==> src/rtl/lc3_mem_pkg.sv <==
// Shared types and constants for the LC-3 memory-access stage.
package lc3_mem_pkg;

    localparam int unsigned DATA_W = 16;
    localparam int unsigned CHAR_W = 8;

    localparam logic [DATA_W-1:0] LC3_KBSR_ADDR = 16'hFE00;
    localparam logic [DATA_W-1:0] LC3_KBDR_ADDR = 16'hFE02;
    localparam logic [DATA_W-1:0] LC3_DSR_ADDR  = 16'hFE04;
    localparam logic [DATA_W-1:0] LC3_DDR_ADDR  = 16'hFE06;

    typedef enum logic [2:0] {
        S_IDLE,
        S_IO,
        S_STROBE,
        S_WAIT_R,
        S_WAIT_RLOW
    } mem_state_t;

    // Which memory-mapped register a latched request targets
    typedef struct packed {
        logic kbsr;
        logic kbdr;
        logic dsr;
        logic ddr;
    } io_sel_t;

endpackage

==> src/rtl/mem_io_ctrl_if.sv <==
// CPU request, RAM and keyboard/display signals of the memory-access stage.
interface mem_io_ctrl_if;
    import lc3_mem_pkg::*;

    logic              cpu_req;
    logic              cpu_we;
    logic [DATA_W-1:0] cpu_addr;
    logic [DATA_W-1:0] cpu_wdata;
    logic [DATA_W-1:0] cpu_rdata;
    logic              cpu_done;
    logic              cpu_err;

    logic [DATA_W-1:0] MAR;
    logic [DATA_W-1:0] MDR_in;
    logic              read;
    logic              write;
    logic [DATA_W-1:0] MDR;
    logic              R;

    logic              kb_valid;
    logic [CHAR_W-1:0] kb_data;
    logic              kb_ack;
    logic              disp_ready;
    logic              disp_valid;
    logic [CHAR_W-1:0] disp_data;

    // Environment side: CPU, RAM array and I/O devices
    modport master (
        output cpu_req, cpu_we, cpu_addr, cpu_wdata, MDR, R,
               kb_valid, kb_data, disp_ready,
        input  cpu_rdata, cpu_done, cpu_err, MAR, MDR_in, read, write,
               kb_ack, disp_valid, disp_data
    );

    // Controller side
    modport slave (
        input  cpu_req, cpu_we, cpu_addr, cpu_wdata, MDR, R,
               kb_valid, kb_data, disp_ready,
        output cpu_rdata, cpu_done, cpu_err, MAR, MDR_in, read, write,
               kb_ack, disp_valid, disp_data
    );

endinterface

==> src/rtl/mem_io_ctrl_mmio_decode.sv <==
// Combinational decode of an address into the LC-3 memory-mapped I/O registers.
module mmio_decode
    import lc3_mem_pkg::*;
#(
    parameter logic [DATA_W-1:0] KBSR_ADDR = LC3_KBSR_ADDR,
    parameter logic [DATA_W-1:0] KBDR_ADDR = LC3_KBDR_ADDR,
    parameter logic [DATA_W-1:0] DSR_ADDR  = LC3_DSR_ADDR,
    parameter logic [DATA_W-1:0] DDR_ADDR  = LC3_DDR_ADDR
) (
    input  logic [DATA_W-1:0] addr,
    output logic              is_io,
    output logic              is_kbsr,
    output logic              is_kbdr,
    output logic              is_dsr,
    output logic              is_ddr
);

    assign is_kbsr = (addr == KBSR_ADDR);
    assign is_kbdr = (addr == KBDR_ADDR);
    assign is_dsr  = (addr == DSR_ADDR);
    assign is_ddr  = (addr == DDR_ADDR);
    assign is_io   = is_kbsr | is_kbdr | is_dsr | is_ddr;

endmodule

==> src/rtl/mem_io_ctrl.sv <==
// LC-3 memory-access stage: one request at a time to RAM (strobe + R handshake
// with timeout) or to the locally decoded keyboard/display registers.
module mem_io_ctrl
    import lc3_mem_pkg::*;
#(
    parameter int unsigned       TIMEOUT_CYCLES = 32,
    parameter logic [DATA_W-1:0] KBSR_ADDR      = LC3_KBSR_ADDR,
    parameter logic [DATA_W-1:0] KBDR_ADDR      = LC3_KBDR_ADDR,
    parameter logic [DATA_W-1:0] DSR_ADDR       = LC3_DSR_ADDR,
    parameter logic [DATA_W-1:0] DDR_ADDR       = LC3_DDR_ADDR
) (
    input  logic         clock,
    input  logic         reset_n,
    mem_io_ctrl_if.slave bus
);

    localparam int unsigned CNT_W = $clog2(TIMEOUT_CYCLES) + 1;

    mem_state_t        state,      state_n;
    logic [DATA_W-1:0] mar_q,      mar_n;
    logic [DATA_W-1:0] mdr_in_q,   mdr_in_n;
    logic              we_q,       we_n;
    io_sel_t           sel_q,      sel_n;
    logic [DATA_W-1:0] rdata_q,    rdata_n;
    logic              done_q,     done_n;
    logic              err_q,      err_n;
    logic              read_q,     read_n;
    logic              write_q,    write_n;
    logic              kb_ack_q,   kb_ack_n;
    logic              dvalid_q,   dvalid_n;
    logic [CHAR_W-1:0] ddata_q,    ddata_n;
    logic [CNT_W-1:0]  cnt_q,      cnt_n;
    logic              r_prev;

    logic              dec_io;
    io_sel_t           dec_sel;
    logic [CNT_W-1:0]  cnt_inc;
    logic              r_rise;

    mmio_decode #(
        .KBSR_ADDR (KBSR_ADDR),
        .KBDR_ADDR (KBDR_ADDR),
        .DSR_ADDR  (DSR_ADDR),
        .DDR_ADDR  (DDR_ADDR)
    ) u_decode (
        .addr    (bus.cpu_addr),
        .is_io   (dec_io),
        .is_kbsr (dec_sel.kbsr),
        .is_kbdr (dec_sel.kbdr),
        .is_dsr  (dec_sel.dsr),
        .is_ddr  (dec_sel.ddr)
    );

    // Only a fresh 0->1 transition of R completes an access
    assign r_rise  = bus.R & ~r_prev;
    assign cnt_inc = cnt_q + CNT_W'(1);

    always_comb begin
        state_n  = state;
        mar_n    = mar_q;
        mdr_in_n = mdr_in_q;
        we_n     = we_q;
        sel_n    = sel_q;
        rdata_n  = rdata_q;
        done_n   = 1'b0;
        err_n    = 1'b0;
        read_n   = 1'b0;
        write_n  = 1'b0;
        kb_ack_n = 1'b0;
        dvalid_n = 1'b0;
        ddata_n  = ddata_q;
        cnt_n    = cnt_q;

        case (state)
            S_IDLE: begin
                if (bus.cpu_req) begin
                    mar_n    = bus.cpu_addr;
                    mdr_in_n = bus.cpu_wdata;
                    we_n     = bus.cpu_we;
                    sel_n    = dec_sel;
                    if (dec_io) begin
                        state_n = S_IO;
                    end else begin
                        // Strobe register is set here so it is high exactly while in STROBE
                        read_n  = ~bus.cpu_we;
                        write_n = bus.cpu_we;
                        state_n = S_STROBE;
                    end
                end
            end

            S_STROBE: begin
                cnt_n   = '0;
                state_n = S_WAIT_R;
            end

            S_WAIT_R: begin
                if (r_rise) begin
                    if (!we_q) begin
                        rdata_n = bus.MDR;
                    end
                    done_n  = 1'b1;
                    state_n = S_WAIT_RLOW;
                end else if (cnt_inc == CNT_W'(TIMEOUT_CYCLES - 1)) begin
                    cnt_n   = cnt_inc;
                    done_n  = 1'b1;
                    err_n   = 1'b1;
                    rdata_n = '0;
                    state_n = S_WAIT_RLOW;
                end else begin
                    cnt_n = cnt_inc;
                end
            end

            S_WAIT_RLOW: begin
                if (!bus.R) begin
                    state_n = S_IDLE;
                end
            end

            S_IO: begin
                done_n  = 1'b1;
                state_n = S_IDLE;
                if (!we_q) begin
                    if (sel_q.kbsr) begin
                        rdata_n = {bus.kb_valid, 15'b0};
                    end else if (sel_q.kbdr) begin
                        rdata_n  = {8'h00, bus.kb_data};
                        kb_ack_n = bus.kb_valid;
                    end else if (sel_q.dsr) begin
                        rdata_n = {bus.disp_ready, 15'b0};
                    end else begin
                        rdata_n = '0;
                    end
                end else if (sel_q.ddr && bus.disp_ready) begin
                    dvalid_n = 1'b1;
                    ddata_n  = mdr_in_q[CHAR_W-1:0];
                end
            end

            default: state_n = S_IDLE;
        endcase
    end

    always_ff @(posedge clock) begin
        if (!reset_n) begin
            state    <= S_IDLE;
            mar_q    <= '0;
            mdr_in_q <= '0;
            we_q     <= 1'b0;
            sel_q    <= '0;
            rdata_q  <= '0;
            done_q   <= 1'b0;
            err_q    <= 1'b0;
            read_q   <= 1'b0;
            write_q  <= 1'b0;
            kb_ack_q <= 1'b0;
            dvalid_q <= 1'b0;
            ddata_q  <= '0;
            cnt_q    <= '0;
            r_prev   <= 1'b0;
        end else begin
            state    <= state_n;
            mar_q    <= mar_n;
            mdr_in_q <= mdr_in_n;
            we_q     <= we_n;
            sel_q    <= sel_n;
            rdata_q  <= rdata_n;
            done_q   <= done_n;
            err_q    <= err_n;
            read_q   <= read_n;
            write_q  <= write_n;
            kb_ack_q <= kb_ack_n;
            dvalid_q <= dvalid_n;
            ddata_q  <= ddata_n;
            cnt_q    <= cnt_n;
            r_prev   <= bus.R;
        end
    end

    assign bus.MAR        = mar_q;
    assign bus.MDR_in     = mdr_in_q;
    assign bus.read       = read_q;
    assign bus.write      = write_q;
    assign bus.cpu_rdata  = rdata_q;
    assign bus.cpu_done   = done_q;
    assign bus.cpu_err    = err_q;
    assign bus.kb_ack     = kb_ack_q;
    assign bus.disp_valid = dvalid_q;
    assign bus.disp_data  = ddata_q;

endmodule
==> src/flat_wrapper.sv <==
// flat-port wrapper written by rule: the top's interface ports become plain ports
module mem_io_ctrl_flat import lc3_mem_pkg::*;
#(
    parameter int unsigned       TIMEOUT_CYCLES = 32,
    parameter logic [DATA_W-1:0] KBSR_ADDR      = LC3_KBSR_ADDR,
    parameter logic [DATA_W-1:0] KBDR_ADDR      = LC3_KBDR_ADDR,
    parameter logic [DATA_W-1:0] DSR_ADDR       = LC3_DSR_ADDR,
    parameter logic [DATA_W-1:0] DDR_ADDR       = LC3_DDR_ADDR
)
  (clock, reset_n, bus_cpu_req, bus_cpu_we, bus_cpu_addr, bus_cpu_wdata, bus_MDR, bus_R, bus_kb_valid, bus_kb_data, bus_disp_ready, bus_cpu_rdata, bus_cpu_done, bus_cpu_err, bus_MAR, bus_MDR_in, bus_read, bus_write, bus_kb_ack, bus_disp_valid, bus_disp_data);
  mem_io_ctrl_if bus_i ();
  input  logic clock;
  input  logic reset_n;
  input wire logic [$bits(bus_i.cpu_req)-1:0] bus_cpu_req;
  input wire logic [$bits(bus_i.cpu_we)-1:0] bus_cpu_we;
  input wire logic [$bits(bus_i.cpu_addr)-1:0] bus_cpu_addr;
  input wire logic [$bits(bus_i.cpu_wdata)-1:0] bus_cpu_wdata;
  input wire logic [$bits(bus_i.MDR)-1:0] bus_MDR;
  input wire logic [$bits(bus_i.R)-1:0] bus_R;
  input wire logic [$bits(bus_i.kb_valid)-1:0] bus_kb_valid;
  input wire logic [$bits(bus_i.kb_data)-1:0] bus_kb_data;
  input wire logic [$bits(bus_i.disp_ready)-1:0] bus_disp_ready;
  output wire logic [$bits(bus_i.cpu_rdata)-1:0] bus_cpu_rdata;
  output wire logic [$bits(bus_i.cpu_done)-1:0] bus_cpu_done;
  output wire logic [$bits(bus_i.cpu_err)-1:0] bus_cpu_err;
  output wire logic [$bits(bus_i.MAR)-1:0] bus_MAR;
  output wire logic [$bits(bus_i.MDR_in)-1:0] bus_MDR_in;
  output wire logic [$bits(bus_i.read)-1:0] bus_read;
  output wire logic [$bits(bus_i.write)-1:0] bus_write;
  output wire logic [$bits(bus_i.kb_ack)-1:0] bus_kb_ack;
  output wire logic [$bits(bus_i.disp_valid)-1:0] bus_disp_valid;
  output wire logic [$bits(bus_i.disp_data)-1:0] bus_disp_data;
  assign bus_i.cpu_req = bus_cpu_req;
  assign bus_i.cpu_we = bus_cpu_we;
  assign bus_i.cpu_addr = bus_cpu_addr;
  assign bus_i.cpu_wdata = bus_cpu_wdata;
  assign bus_i.MDR = bus_MDR;
  assign bus_i.R = bus_R;
  assign bus_i.kb_valid = bus_kb_valid;
  assign bus_i.kb_data = bus_kb_data;
  assign bus_i.disp_ready = bus_disp_ready;
  assign bus_cpu_rdata = bus_i.cpu_rdata;
  assign bus_cpu_done = bus_i.cpu_done;
  assign bus_cpu_err = bus_i.cpu_err;
  assign bus_MAR = bus_i.MAR;
  assign bus_MDR_in = bus_i.MDR_in;
  assign bus_read = bus_i.read;
  assign bus_write = bus_i.write;
  assign bus_kb_ack = bus_i.kb_ack;
  assign bus_disp_valid = bus_i.disp_valid;
  assign bus_disp_data = bus_i.disp_data;
  mem_io_ctrl #(.TIMEOUT_CYCLES(TIMEOUT_CYCLES), .KBSR_ADDR(KBSR_ADDR), .KBDR_ADDR(KBDR_ADDR), .DSR_ADDR(DSR_ADDR), .DDR_ADDR(DDR_ADDR)) u_core (.clock(clock), .reset_n(reset_n), .bus(bus_i));
endmodule
==> config.mk <==
export PLATFORM = asap7
export DESIGN_NAME = mem_io_ctrl_flat
export DESIGN_NICKNAME = d
export VERILOG_FILES = /design/src/rtl/lc3_mem_pkg.sv /design/src/rtl/mem_io_ctrl_if.sv /design/src/rtl/mem_io_ctrl_mmio_decode.sv /design/src/rtl/mem_io_ctrl.sv /design/src/flat_wrapper.sv
export SDC_FILE = /design/constraint.sdc
export NUM_CORES = 1
export LEC_CHECK = 0
export ABC_AREA = 1
export BUFFER_PORTS_ARGS = -buffer_cell BUFx4_ASAP7_75t_R
export CORE_UTILIZATION = 45
export CORNER = TC
export DETAILED_ROUTE_END_ITERATION = 10
export GPL_TIMING_DRIVEN = 0
export PLACE_DENSITY = 0.7
export SLEW_MARGIN = 20
export SYNTH_ARGS = -nofsm -noshare
export SYNTH_HDL_FRONTEND = slang
export SYNTH_SLANG_ARGS = --single-unit
==> constraint.sdc <==
# times in ps, capacitances in fF
create_clock -name clock -period 270 [get_ports clock]
set_input_delay 81 -clock clock [delete_from_list [all_inputs] [get_ports clock]]
set_output_delay 81 -clock clock [all_outputs]
set_load 1 [all_outputs]
After elaboration in Yosys (flattened, before gate mapping) --
Cells that the tools add are included.
Word-level totals: bits in registers 77, bits of input ports 63, output and inout bits 62, word-level logic and storage cells 79
Operators by class: add/sub/neg operators 1, equality and inequality tests 15, muxes and demuxes 20, bitwise logic cells 12, reduce and logical (&&, ||, !) cells 13
Operators by type and width (count):
- 2-to-1 mux 16 bit | 7
- == test 16 bit (second input constant) | 4
- case mux 16 bit (2 select lines) | 1
- 2-to-1 mux 3 bit | 4
- case mux 3 bit (4 select lines) | 1
- case mux 6 bit (2 select lines) | 1
- AND reduction 3 bit | 3
- inequality test 2 bit (second input constant) | 4
- inverter 1 bit | 8
- adder 6 x 1 -> 6 bit (second input constant) | 1
- == test 3 x 2 -> 1 bit (second input constant) | 2
- == test 6 x 5 -> 1 bit (second input constant) | 1
- 2-to-1 mux 6 bit | 1
- OR reduction 5 bit | 1
- AND reduction 2 bit | 2
- AND reduction 4 bit | 1
- nonzero test 2 bit | 2
- OR reduction 4 bit | 1
- == test 3 x 1 -> 1 bit (second input constant) | 1
- == test 3 bit (second input constant) | 1
- logical NOT 3 bit | 1
- 2-to-1 mux 1 bit | 3
- inequality test 3 x 1 -> 1 bit (second input constant) | 1
- inequality test 3 bit (second input constant) | 1
- 6 further kinds | 8

Longest topological paths before layout --
Gate-level depths: netlist of run 1.
depth in word-level cells 7, depth in mapped cells 8, depth with buffers taken out 7

Hierarchy --
Synthesis of run 1 repeated with hierarchy kept, for this count alone.
Second synthesis, totals: cell total of the unflattened synthesis 470, area, all modules 57.985 sq um
Modules (own cells, without submodules):
- mem_io_ctrl | instances 1, cells each 438, area an instance 54.806 sq um, sequential area each 22.453 sq um
- mmio_decode | instances 1, cells each 32, area an instance 3.178 sq um, sequential area each 0.000 sq um

Worst setup path before layout of run 1 --
Ideal clock, no wire load.
path kind input to register, start input port bus_R, end register u_core.rdata_q[12] (netlist: u_core.bus.cpu_rdata[12]), library setup time 20.4 ps, arrival 234.5 ps, required time 249.6 ps, path slack 15.1 ps, cell stages on the path 7, path buffers 1, path through AND2x2 -> NOR2x2 -> NAND2x2 -> OAI21x1 -> BUFx3 -> AND2x2 -> NOR2x2
On the way: longest elaborated chain between the ends 3, elaborated cells between the ends (all ways) 6, those cells by class 2 x eq/ne; 2 x mux; 1 x bitwise; 1 x reduce/logical
Ends and longest elaborated chain:
- start, declared | line flat_wrapper.sv:19 | input wire logic [$bits(bus_i.R)-1:0] bus_R;
- AND 1 bit (*) | line mem_io_ctrl.sv:55 | assign r_rise = bus.R & ~r_prev;
- inequality test 3 bit (no line) (tied with other cells)
- AND reduction 4 bit (no line) / case mux 16 bit (2 select lines) (equally long branches)
- end signal, assigned | line mem_io_ctrl.sv:168 | rdata_q <= rdata_n;
- end, declared | line mem_io_ctrl.sv:24 | logic [DATA_W-1:0] rdata_q, rdata_n;
Every way passes the cells marked *; elsewhere a longest branch is shown, timed or not. A chain may end at the register's enable or synchronous reset.

Worst setup path after layout of run 1 --
start register u_core.state[1], end register u_core.rdata_q[15] (netlist: u_core.bus.cpu_rdata[15])
On the way: longest elaborated chain between the ends 3, elaborated cells between the ends (all ways) 8, those cells by class 5 x eq/ne; 1 x mux; 2 x reduce/logical
Ends and longest elaborated chain:
- start, declared | line mem_io_ctrl.sv:19 | mem_state_t state, state_n;
- start signal, assigned | line mem_io_ctrl.sv:163 | state <= state_n;
- == test 3 x 2 -> 1 bit / == test 3 x 1 -> 1 bit (equally long branches) | line mem_io_ctrl.sv:74 | case (state)
- inequality test 3 bit (no line) (tied with other cells)
- AND reduction 4 bit (no line)
Parallel ways exist; a longest one is shown, timed or not.

==> results of run 1 <==
-- placed cells by master (no fill, tap or decap), drive strengths merged --
cell,Yosys,layout
OAI21,21,21
NOR2,35,35
AOI21,23,23
NAND2,34,34
AND3,9,9
OA21,76,76
OA211,9,9
AND4,1,1
BUF,24,164
AOI211,1,1
OR3,2,2
NAND3,4,4
DFFHQN,77,77
OAI22,8,8
AND2,27,27
INV,85,88
NOR3,4,4
AO21,6,6
-- state kept, by name, indices dropped and copies added (netlist names) --
| signal | flops |
|---|---|
| u_core.bus.cpu_rdata | 16 |
| u_core.bus.cpu_done | 1 |
| u_core.bus.write | 1 |
| u_core.bus.kb_ack | 1 |
| u_core.bus.MAR | 16 |
| u_core.bus.disp_data | 8 |
| u_core.we_q | 1 |
| u_core.bus.disp_valid | 1 |
| u_core.bus.read | 1 |
| u_core.cnt_q | 6 |
| u_core.bus.MDR_in | 16 |
| u_core.state | 3 |
| u_core.sel_q | 4 |
| u_core.r_prev | 1 |
| u_core.bus.cpu_err | 1 |
-- final timing paths --
path	startpoint	endpoint	slack [ps]	depth (start not counted)
max	u_core.state[1]$_SDFFE_PN0P_	u_core.bus.cpu_rdata[15]$_SDFFE_PN0P_	12	8
min	bus_kb_valid	u_core.bus.kb_ack$_SDFF_PP0_	42	2
max reg2reg	u_core.state[1]$_SDFFE_PN0P_	u_core.bus.cpu_rdata[15]$_SDFFE_PN0P_	12	8
min reg2reg	u_core.cnt_q[1]$_SDFFE_PN0P_	u_core.cnt_q[1]$_SDFFE_PN0P_	63	1
-- worst max-delay path, stage by stage (launching register included) --
cell and delay (ps):
DFFHQNx1 65, INVx2 22, NAND3x2 23, NOR2x2 22
NAND2x2 17, OAI21x1 20, BUFx3 35, AND2x2 28
NOR2x2 10
-- per-stage QoR --
step                      utilization [%]  TNS [ps]  total power, mW  hold WS, ps  setup slack, ps
after floorplan                         -         0             1.19         58.3             15.1
after global placement               58.0      -389             1.42         60.9            -27.3
after detailed placement             58.0      -400             1.42         62.9            -27.8
after CTS                            59.7         0             1.66         40.6             3.89
after global routing                 59.9         0             1.72         38.8             1.89
final                                59.9         0             1.66         42.3             11.7
-- repair_timing --
item                       CTS  global route
setup endpoints to repair    0            13
hold buffers                 0             0
setup buffers                0             3
-- routing by layer --
| layer | global-route usage (%) | routed length (um) | vias to the layer above |
|---|---|---|---|
| M7 | 0 | 0 | - |
| M6 | 0 | 0 | 0 |
| M5 | 3.47 | 56 | 0 |
| M4 | 3.28 | 107 | 61 |
| M3 | 14.8 | 510 | 229 |
| M2 | 19.2 | 487 | 2135 |
| M1 | - | - | 1690 |
-- kinds of logic after synthesis --
group	after synthesis
flops	77
simple gates	116
buf+inv	109
compound gates	144
-- layout make-up --
cell class	instances	area share, %
multi-input combinational	260	37.8
timing repair buffer	127	17.5
clock buffer	13	2.37
clock inverter	3	0.376
tap	82	3.24
sequential	77	30.5
buffer	24	3.12
inverter	85	5.14
-- power groups by stage --
stage          registers, mW  clock network [mW]  logic, mW
2_1_floorplan          0.586                   0      0.603
3_3_place_gp           0.591                   0      0.825
3_5_place_dp           0.592                   0      0.829
4_1_cts                0.575               0.256      0.832
5_1_grt                0.579               0.265      0.874
6_report               0.572               0.251      0.834
==> flow_metrics.env, run 1 <==
export IMPL_status="finished, final reports clean"
export IMPL_start_util_pct=45.8
export IMPL_grt_overflow=0
export IMPL_synth_simple_area_share_pct=21.4
export IMPL_powerDensity_nw_per_um2=22500
export IMPL_ant_nets=0
export IMPL_switching_share_pct=34.6
export IMPL_dp_cells=652
export IMPL_syn_avg_cell_area_um2=0.126
export IMPL_synth_top_cell_by_area="DFFHQNx1"
export IMPL_path_clk_slew_ps=24
export IMPL_synth_fa_ha_area_share_pct=0
export IMPL_dieArea_um2=174
export IMPL_cts_sinks=77
export IMPL_multi_input_area_um2=27.8
export IMPL_crit_type="reg -> reg"
export IMPL_final_nets=647
export IMPL_synth_most_common_cell="INVx1"
export IMPL_htreeDepth=3
export IMPL_n_fill_cell=676
export IMPL_yosysUniqueCellTypes=27
export IMPL_cts_tree="built"
export IMPL_setup_viol=0
export IMPL_crit_path_end_kind="flip-flop"
export IMPL_stdcell_count=671
export IMPL_critPathMaxFanout=10
export IMPL_grt_pass1_vias=3932
export IMPL_cp_start_kind="flip-flop"
export IMPL_power_frac_comb_pct=50.3
export IMPL_async_flop_share_pct=0
export IMPL_min_path_type="in -> reg"
export IMPL_switching_power_uw=573
export IMPL_wl_per_cell_um=1.73
export IMPL_worst_slew_pin_slew_ps=69.1
export IMPL_num_vias=4115
export IMPL_drc=0
export IMPL_cts_made_buffers=9
export IMPL_fp_dieW_um=13.2
export IMPL_viasPerCell=6.13
export IMPL_pwr_share_seq_pct=34.5
export IMPL_rsz0062_at_grt="no"
export IMPL_p_leak_nw=71.8
export IMPL_core_rowCount=41
export IMPL_synth_seq_cells=77
export IMPL_syn_to_final_growth_pct=30.7
export IMPL_core_um2=123
export IMPL_drtPass1Iterations=3
export IMPL_insertion_delay_ps=63
export IMPL_synth_common_cells="INVx1 (81), DFFHQNx1 (77), OA21x2 (76), NAND2x1 (31), AND2x2 (27)"
export IMPL_grt_usage_pct=8.23
export IMPL_synth_compound_area_share_pct=28.0
export IMPL_synth_xor_area_share_pct=0
export IMPL_ys_top_cells_by_area="DFFHQNx1 (40%), OA21x2 (14%), INVx1 (6.3%)"
export IMPL_slew_violations=0
export IMPL_dieHeight_um=13.2
export IMPL_timing_final_crit_share_pct=95.7
export IMPL_p_int_mw=1.08
export IMPL_relSlewSlack_pct=78.4
export IMPL_grt_max_degree=14
export IMPL_postRouteWirelength_um=1160
export IMPL_report_final_hold_viol_count=0
export IMPL_peakVddDrop_v=0.0167
export IMPL_dpl_instance_area_um2=71.4
export IMPL_cts_path_max_buffers=2
export IMPL_drive_gt1_share_pct=51.6
export IMPL_diodes=0
export IMPL_numPortBuffers=124
export IMPL_fmax_mhz=3870
export IMPL_period_minus_slack_ps=258
export IMPL_yosysSeqAreaShare_pct=39.8
export IMPL_cp_required_ps=321
export IMPL_synth_flop_cell="DFFHQNx1"
export IMPL_dp_hpwl_um=936
export IMPL_synth_comb_area_leader="compound AO/OA/AOI/OAI gates"
export IMPL_yosysTopAreaCellShare_pct=39.8
export IMPL_synth_yosys_warnings=1
export IMPL_syn_area_um2=56.4
export IMPL_area_sequential_um2=22.5
export IMPL_cts_resized=0
export IMPL_finClkSkew_ps=3.46
export IMPL_max_cap_violations=0
export IMPL_gp_congestion=0.532
export IMPL_postLayoutCellArea_um2=73.7
export IMPL_drt_iter0_drc=45
export IMPL_synthCells=446
export IMPL_io_pins=125
export IMPL_synth_nets=509
export IMPL_clock_root_buffer="BUFx4"
export IMPL_p_clk_share_pct=15.2
export IMPL_cp_arrival_ps=309
export IMPL_grt_pass1_wl_um=1870
(Power assumes the default switching activity.)
==> run 2, diff against run 1 <==
Settings changed: CTS_CLUSTER_DIAMETER set to 5, PLACE_DENSITY 0.7 to 0.83.
==> flow_metrics.env, run 2 (same netlist as run 1, synthesis figures left out) <==
export IMPL_viasPerCell=6.15
export IMPL_final_common_cell="BUFx4"
export IMPL_grt_overflow=0
export IMPL_dieArea_um2=174
export IMPL_cts_made_buffers=9
export IMPL_diodes=0
export IMPL_tns_ps=0
export IMPL_syn_to_final_growth_pct=30.9
export IMPL_dieHeight_um=13.2
export IMPL_slew_violations=0
export IMPL_peakVddDrop_v=0.0158
export IMPL_drtPass1Iterations=4
export IMPL_htreeDepth=3
export IMPL_grt_max_degree=13
export IMPL_hold_buffers=0
export IMPL_io_pins=125
export IMPL_max_cap_violations=0
export IMPL_timing_final_crit_share_pct=94.5
export IMPL_min_path_type="in -> reg"
export IMPL_finalPower_mw=1.67
export IMPL_grt_pass1_vias=4071
export IMPL_drive_gt1_share_pct=51.6
export IMPL_cts_path_max_buffers=2
export IMPL_core_um2=123
export IMPL_cts_tree="built"
export IMPL_dp_hpwl_um=943
export IMPL_cp_start_kind="flip-flop"
export IMPL_critPathMaxFanout=10
export IMPL_report_final_hold_viol_count=0
export IMPL_reg2reg_depth=8
export IMPL_num_vias=4128
export IMPL_gp_congestion=0.544
export IMPL_grt_pass1_wl_um=1910
export IMPL_whs_path_depth=2
export IMPL_crit_path_end_kind="flip-flop"
export IMPL_drt_iter0_drc=35
export IMPL_start_util_pct=45.8
export IMPL_setup_viol=0
export IMPL_core_rowCount=41
export IMPL_rsz0062_at_grt="no"
export IMPL_path_clk_slew_ps=23
export IMPL_powerDensity_nw_per_um2=22600
export IMPL_cp_required_ps=321
export IMPL_ant_nets=0
export IMPL_crit_type="reg -> reg"
export IMPL_status="finished, final reports clean"
export IMPL_finClkSkew_ps=3.64
export IMPL_period_minus_slack_ps=255
export IMPL_insertion_delay_ps=64
export IMPL_worst_slew_pin_slew_ps=68.2
export IMPL_cp_arrival_ps=306
export IMPL_p_leak_nw=71.9
export IMPL_drc=0
export IMPL_grt_usage_pct=8.44
export IMPL_utilization_pct=60.0
export IMPL_final_nets=647
export IMPL_layout_common_cells="BUFx4 (133), INVx1 (81), DFFHQNx1 (77)"
export IMPL_relSlewSlack_pct=78.7
export IMPL_clock_root_buffer="BUFx4"
export IMPL_fmax_mhz=3920
export IMPL_postRouteWirelength_um=1160
export IMPL_wl_per_cell_um=1.73
export IMPL_n_fill_cell=626
export IMPL_fp_dieW_um=13.2
export IMPL_cts_sinks=77
export IMPL_numPortBuffers=124
==> run 2: cell count changes in the layout (fill, tap and decap cells not counted), sizes merged <==
cell / previous run / this run
INV: 88 / 86
BUF: 164 / 166
==> run 2: cell type report <==
class,count,area (um2),area share (%)
repair buffers,127,12.9,17.5
plain buffers,24,2.33,3.16
clock inverters,1,0.0729,0.0987
clock buffers,15,2.03,2.74
well taps,82,2.39,3.24
inverters,85,3.79,5.13
flip-flops and latches,77,22.5,30.4
multi-input cells,260,27.8,37.7
==> run 2: layer usage <==
layer	up-vias	track usage, %	wire, um
M1	1690	-	-
M5	0	4.05	64
M2	2131	18.8	456
M3	238	15.5	532
M7	-	0	0
M4	69	3.32	108
M6	0	0	0
==> run 2: repair_timing <==
| action | 4_1_cts | 5_1_grt |
|---|---|---|
| setup buffers | 0 | 3 |
| resized for setup | 0 | 1 |
| setup endpoints to repair | 0 | 15 |
| hold endpoints to repair | 0 | 0 |
==> run 2: stage by stage <==
stage,worst slack [ps],std cells,area (um2),hold WS [ps]
after floorplan,15.1,446,56.4,58.3
after global placement,-24.6,652,71.4,61.1
after detailed placement,-25.9,652,71.4,63.4
after CTS,5.21,668,73.5,41.5
after global routing,1.71,671,73.8,39.9
final,15.0,671,73.8,42.3
==> run 2: worst paths after layout <==
check | startpoint | end | slack (ps)
worst max register to register | u_core.state[1]$_SDFFE_PN0P_ | u_core.bus.cpu_rdata[7]$_SDFFE_PN0P_ | 15
worst max-delay path | u_core.state[1]$_SDFFE_PN0P_ | u_core.bus.cpu_rdata[7]$_SDFFE_PN0P_ | 15
worst min register to register | u_core.cnt_q[1]$_SDFFE_PN0P_ | u_core.cnt_q[1]$_SDFFE_PN0P_ | 65
worst min-delay path | bus_kb_valid | u_core.bus.kb_ack$_SDFF_PP0_ | 42
==> run 2: where the power goes <==
group / internal, mW / total, mW / leakage [nW] / switching, mW
combinational: 0.433 / 0.835 / 52.0 / 0.402
clock: 0.143 / 0.259 / 2.75 / 0.116
sequential: 0.525 / 0.575 / 17.2 / 0.0502
total: 1.10 / 1.67 / 71.9 / 0.569
==> run 2: critical path: stages, from the launching register on <==
cell,delay [ps]
DFFHQNx1,65
INVx2,22
NAND3x2,23
NOR2x2,22
NAND2x2,17
OAI21x1,22
BUFx3,33
AND2x2,26
NOR2x2,10
==> run 3, diff against run 2 <==
Settings changed: CORE_MARGIN set to 1, CORE_UTILIZATION 45 to 35, PLACE_DENSITY 0.83 to 0.7, SYNTH_HIERARCHICAL set to 1, SYNTH_MINIMUM_KEEP_SIZE set to 0.
==> flow_metrics.env, run 3 <==
export IMPL_syn_area_um2=58.0
export IMPL_p_leak_nw=75.3
export IMPL_final_nets=678
export IMPL_grt_pass1_vias=4287
export IMPL_synth_compound_area_share_pct=24.4
export IMPL_whs_path_depth=2
export IMPL_start_util_pct=35.7
export IMPL_drtPass1Iterations=4
export IMPL_io_pins=125
export IMPL_synth_seq_cells=77
export IMPL_htreeDepth=3
export IMPL_report_final_hold_viol_count=0
export IMPL_wl_per_cell_um=1.80
export IMPL_dieHeight_um=14.9
export IMPL_clock_root_buffer="BUFx4"
export IMPL_setup_viol=0
export IMPL_reg2reg_slack_ps=9
export IMPL_ys_top_cells_by_area="DFFHQNx1 (39%), OA21x2 (14%), NAND2x1 (6.2%)"
export IMPL_final_common_cell="BUFx4"
export IMPL_postRouteWirelength_um=1290
export IMPL_dpl_instance_area_um2=73.7
export IMPL_yosysUniqueCellTypes=28
export IMPL_crit_type="reg -> reg"
export IMPL_syn_to_final_growth_pct=32.3
export IMPL_grt_overflow=0
export IMPL_grt_usage_pct=7.28
export IMPL_powerDensity_nw_per_um2=11200
export IMPL_critPathMaxFanout=10
export IMPL_cts_sinks=77
export IMPL_worst_slew_pin_slew_ps=68.4
export IMPL_grt_pass1_wl_um=2070
export IMPL_status="finished, final reports clean"
export IMPL_synth_common_cells="INVx1 (81), OA21x2 (80), DFFHQNx1 (77), NAND2x1 (41), NOR2x1 (37)"
export IMPL_fp_dieW_um=14.9
export IMPL_timing_final_crit_share_pct=96.6
export IMPL_cp_arrival_ps=311
export IMPL_dieArea_um2=221
export IMPL_dp_hpwl_um=1020
export IMPL_reg2reg_depth=8
export IMPL_synth_flop_cell="DFFHQNx1"
export IMPL_min_path_type="in -> reg"
export IMPL_core_um2=162
export IMPL_async_flop_share_pct=0
export IMPL_cts_made_buffers=9
export IMPL_syn_avg_cell_area_um2=0.123
export IMPL_num_vias=4247
export IMPL_yosysSeqAreaShare_pct=38.7
export IMPL_synth_simple_area_share_pct=25.7
export IMPL_synth_fa_ha_area_share_pct=0
export IMPL_drc=0
export IMPL_drive_gt1_share_pct=50.2
export IMPL_place_ws_ps=-66.8
export IMPL_hold_buffers=0
export IMPL_synth_top_cell_by_area="DFFHQNx1"
export IMPL_peakVddDrop_v=0.00279
export IMPL_drt_iter0_drc=42
export IMPL_synth_yosys_warnings=34
export IMPL_slew_violations=0
export IMPL_insertion_delay_ps=64
export IMPL_path_clk_slew_ps=24
export IMPL_postLayoutCellArea_um2=76.7
export IMPL_numPortBuffers=124
export IMPL_crit_path_end_kind="flip-flop"
export IMPL_cts_tree="built"
export IMPL_cp_required_ps=321
export IMPL_synth_xor_area_share_pct=0.830
export IMPL_cp_start_kind="flip-flop"
export IMPL_ant_nets=0
export IMPL_diodes=0
export IMPL_viasPerCell=5.95
export IMPL_gp_congestion=0.542
export IMPL_synth_comb_area_leader="simple AND/OR/NAND/NOR gates"
export IMPL_yosysTopAreaCellShare_pct=38.7
export IMPL_synth_most_common_cell="INVx1"
export IMPL_fmax_mhz=3840
export IMPL_max_cap_violations=0
export IMPL_synth_nets=533
export IMPL_n_fill_cell=882
export IMPL_relSlewSlack_pct=78.6
export IMPL_synthCells=470
export IMPL_period_minus_slack_ps=261
export IMPL_finClkSkew_ps=4.08
export IMPL_core_rowCount=47
export IMPL_final_setup_worst_slack_ps=9.26
export IMPL_grt_max_degree=13
export IMPL_cts_path_max_buffers=2
export IMPL_layout_common_cells="BUFx4 (133), OA21x2 (80), INVx1 (79)"
## run 3: changes by cell type after synthesis, moves of 5 or more
cell,previous run,this run
AND2x4,0,5
NAND2x1,31,41
OAI21x1,21,13
NAND3x1,3,10
OA211x2,9,2
AO21x1,6,12
NOR2x2,17,10
AND2x2,27,16
BUFx2,12,18
NOR2x1,18,37
OAI22x1,8,0
## run 3: kinds of logic after synthesis
| logic type | after synthesis |
|---|---|
| simple gates | 146 |
| compound gates | 134 |
| buf+inv | 110 |
| flops | 77 |
| xor+xnor | 3 |
## run 3: worst paths after layout
| kind | from | endpoint |
|---|---|---|
| worst max-delay path | u_core/cnt_q[0]$_SDFFE_PN0P_ | u_core/bus.cpu_rdata[6]$_SDFFE_PN0P_ |
| worst min-delay path | bus_cpu_we | u_core/bus.write$_SDFF_PP0_ |
| worst max register to register | u_core/cnt_q[0]$_SDFFE_PN0P_ | u_core/bus.cpu_rdata[6]$_SDFFE_PN0P_ |
| worst min register to register | u_core/cnt_q[4]$_SDFFE_PN0P_ | u_core/cnt_q[4]$_SDFFE_PN0P_ |
## run 3: report_power, final
part,total [mW],switching (mW),internal (mW)
clock,0.229,0.119,0.111
sequential,0.388,0.0126,0.376
combinational,0.244,0.114,0.130
total,0.862,0.245,0.616
## run 3: stage by stage
stage | util (%) | total power [mW] | hold slack (ps) | std cells | setup TNS, ps
floorplan | - | 0.558 | 55.0 | 470 | -271
global placement | 45.4 | 0.639 | 56.3 | 688 | -1543
detailed placement | 45.4 | 0.641 | 56.7 | 688 | -1706
CTS | 47.0 | 0.865 | 39.5 | 709 | -0.614
global route | 47.2 | 0.890 | 37.1 | 714 | -0.0111
finish | 47.2 | 0.862 | 42.3 | 714 | 0
## run 3: metal layers
layer | routed length [um] | global-route usage, %
M5 | 60 | 3.10
M2 | 533 | 15.6
M3 | 586 | 13.7
M4 | 106 | 3.28
M6 | 0 | 0
M7 | 0 | 0
## run 3: timing repair
| action | CTS | global route |
|---|---|---|
| setup buffers | 5 | 7 |
| pin swaps | 1 | 1 |
| resized for setup | 10 | 1 |
| endpoints found under the setup margin | 55 | 47 |
## run 3: final cells by class
cell class	count	area (um2)	share of cell area [%]
buffer	23	2.10	2.74
tap	94	2.74	3.57
clock inverter	2	0.146	0.190
clock buffer	14	1.63	2.13
timing repair buffer	136	13.8	17.9
inverter	85	3.83	5.00
multi-input combinational	283	30.0	39.1
sequential	77	22.5	29.3
## run 3: critical path, cell delays in order (launching register included)
cell,delay (ps)
DFFHQNx1,63
INVx1,22
NOR3x1,22
NAND2x2,27
NAND2x1,22
NAND2x2,27
BUFx6f,34
OAI21x1,17
NOR2x2,12
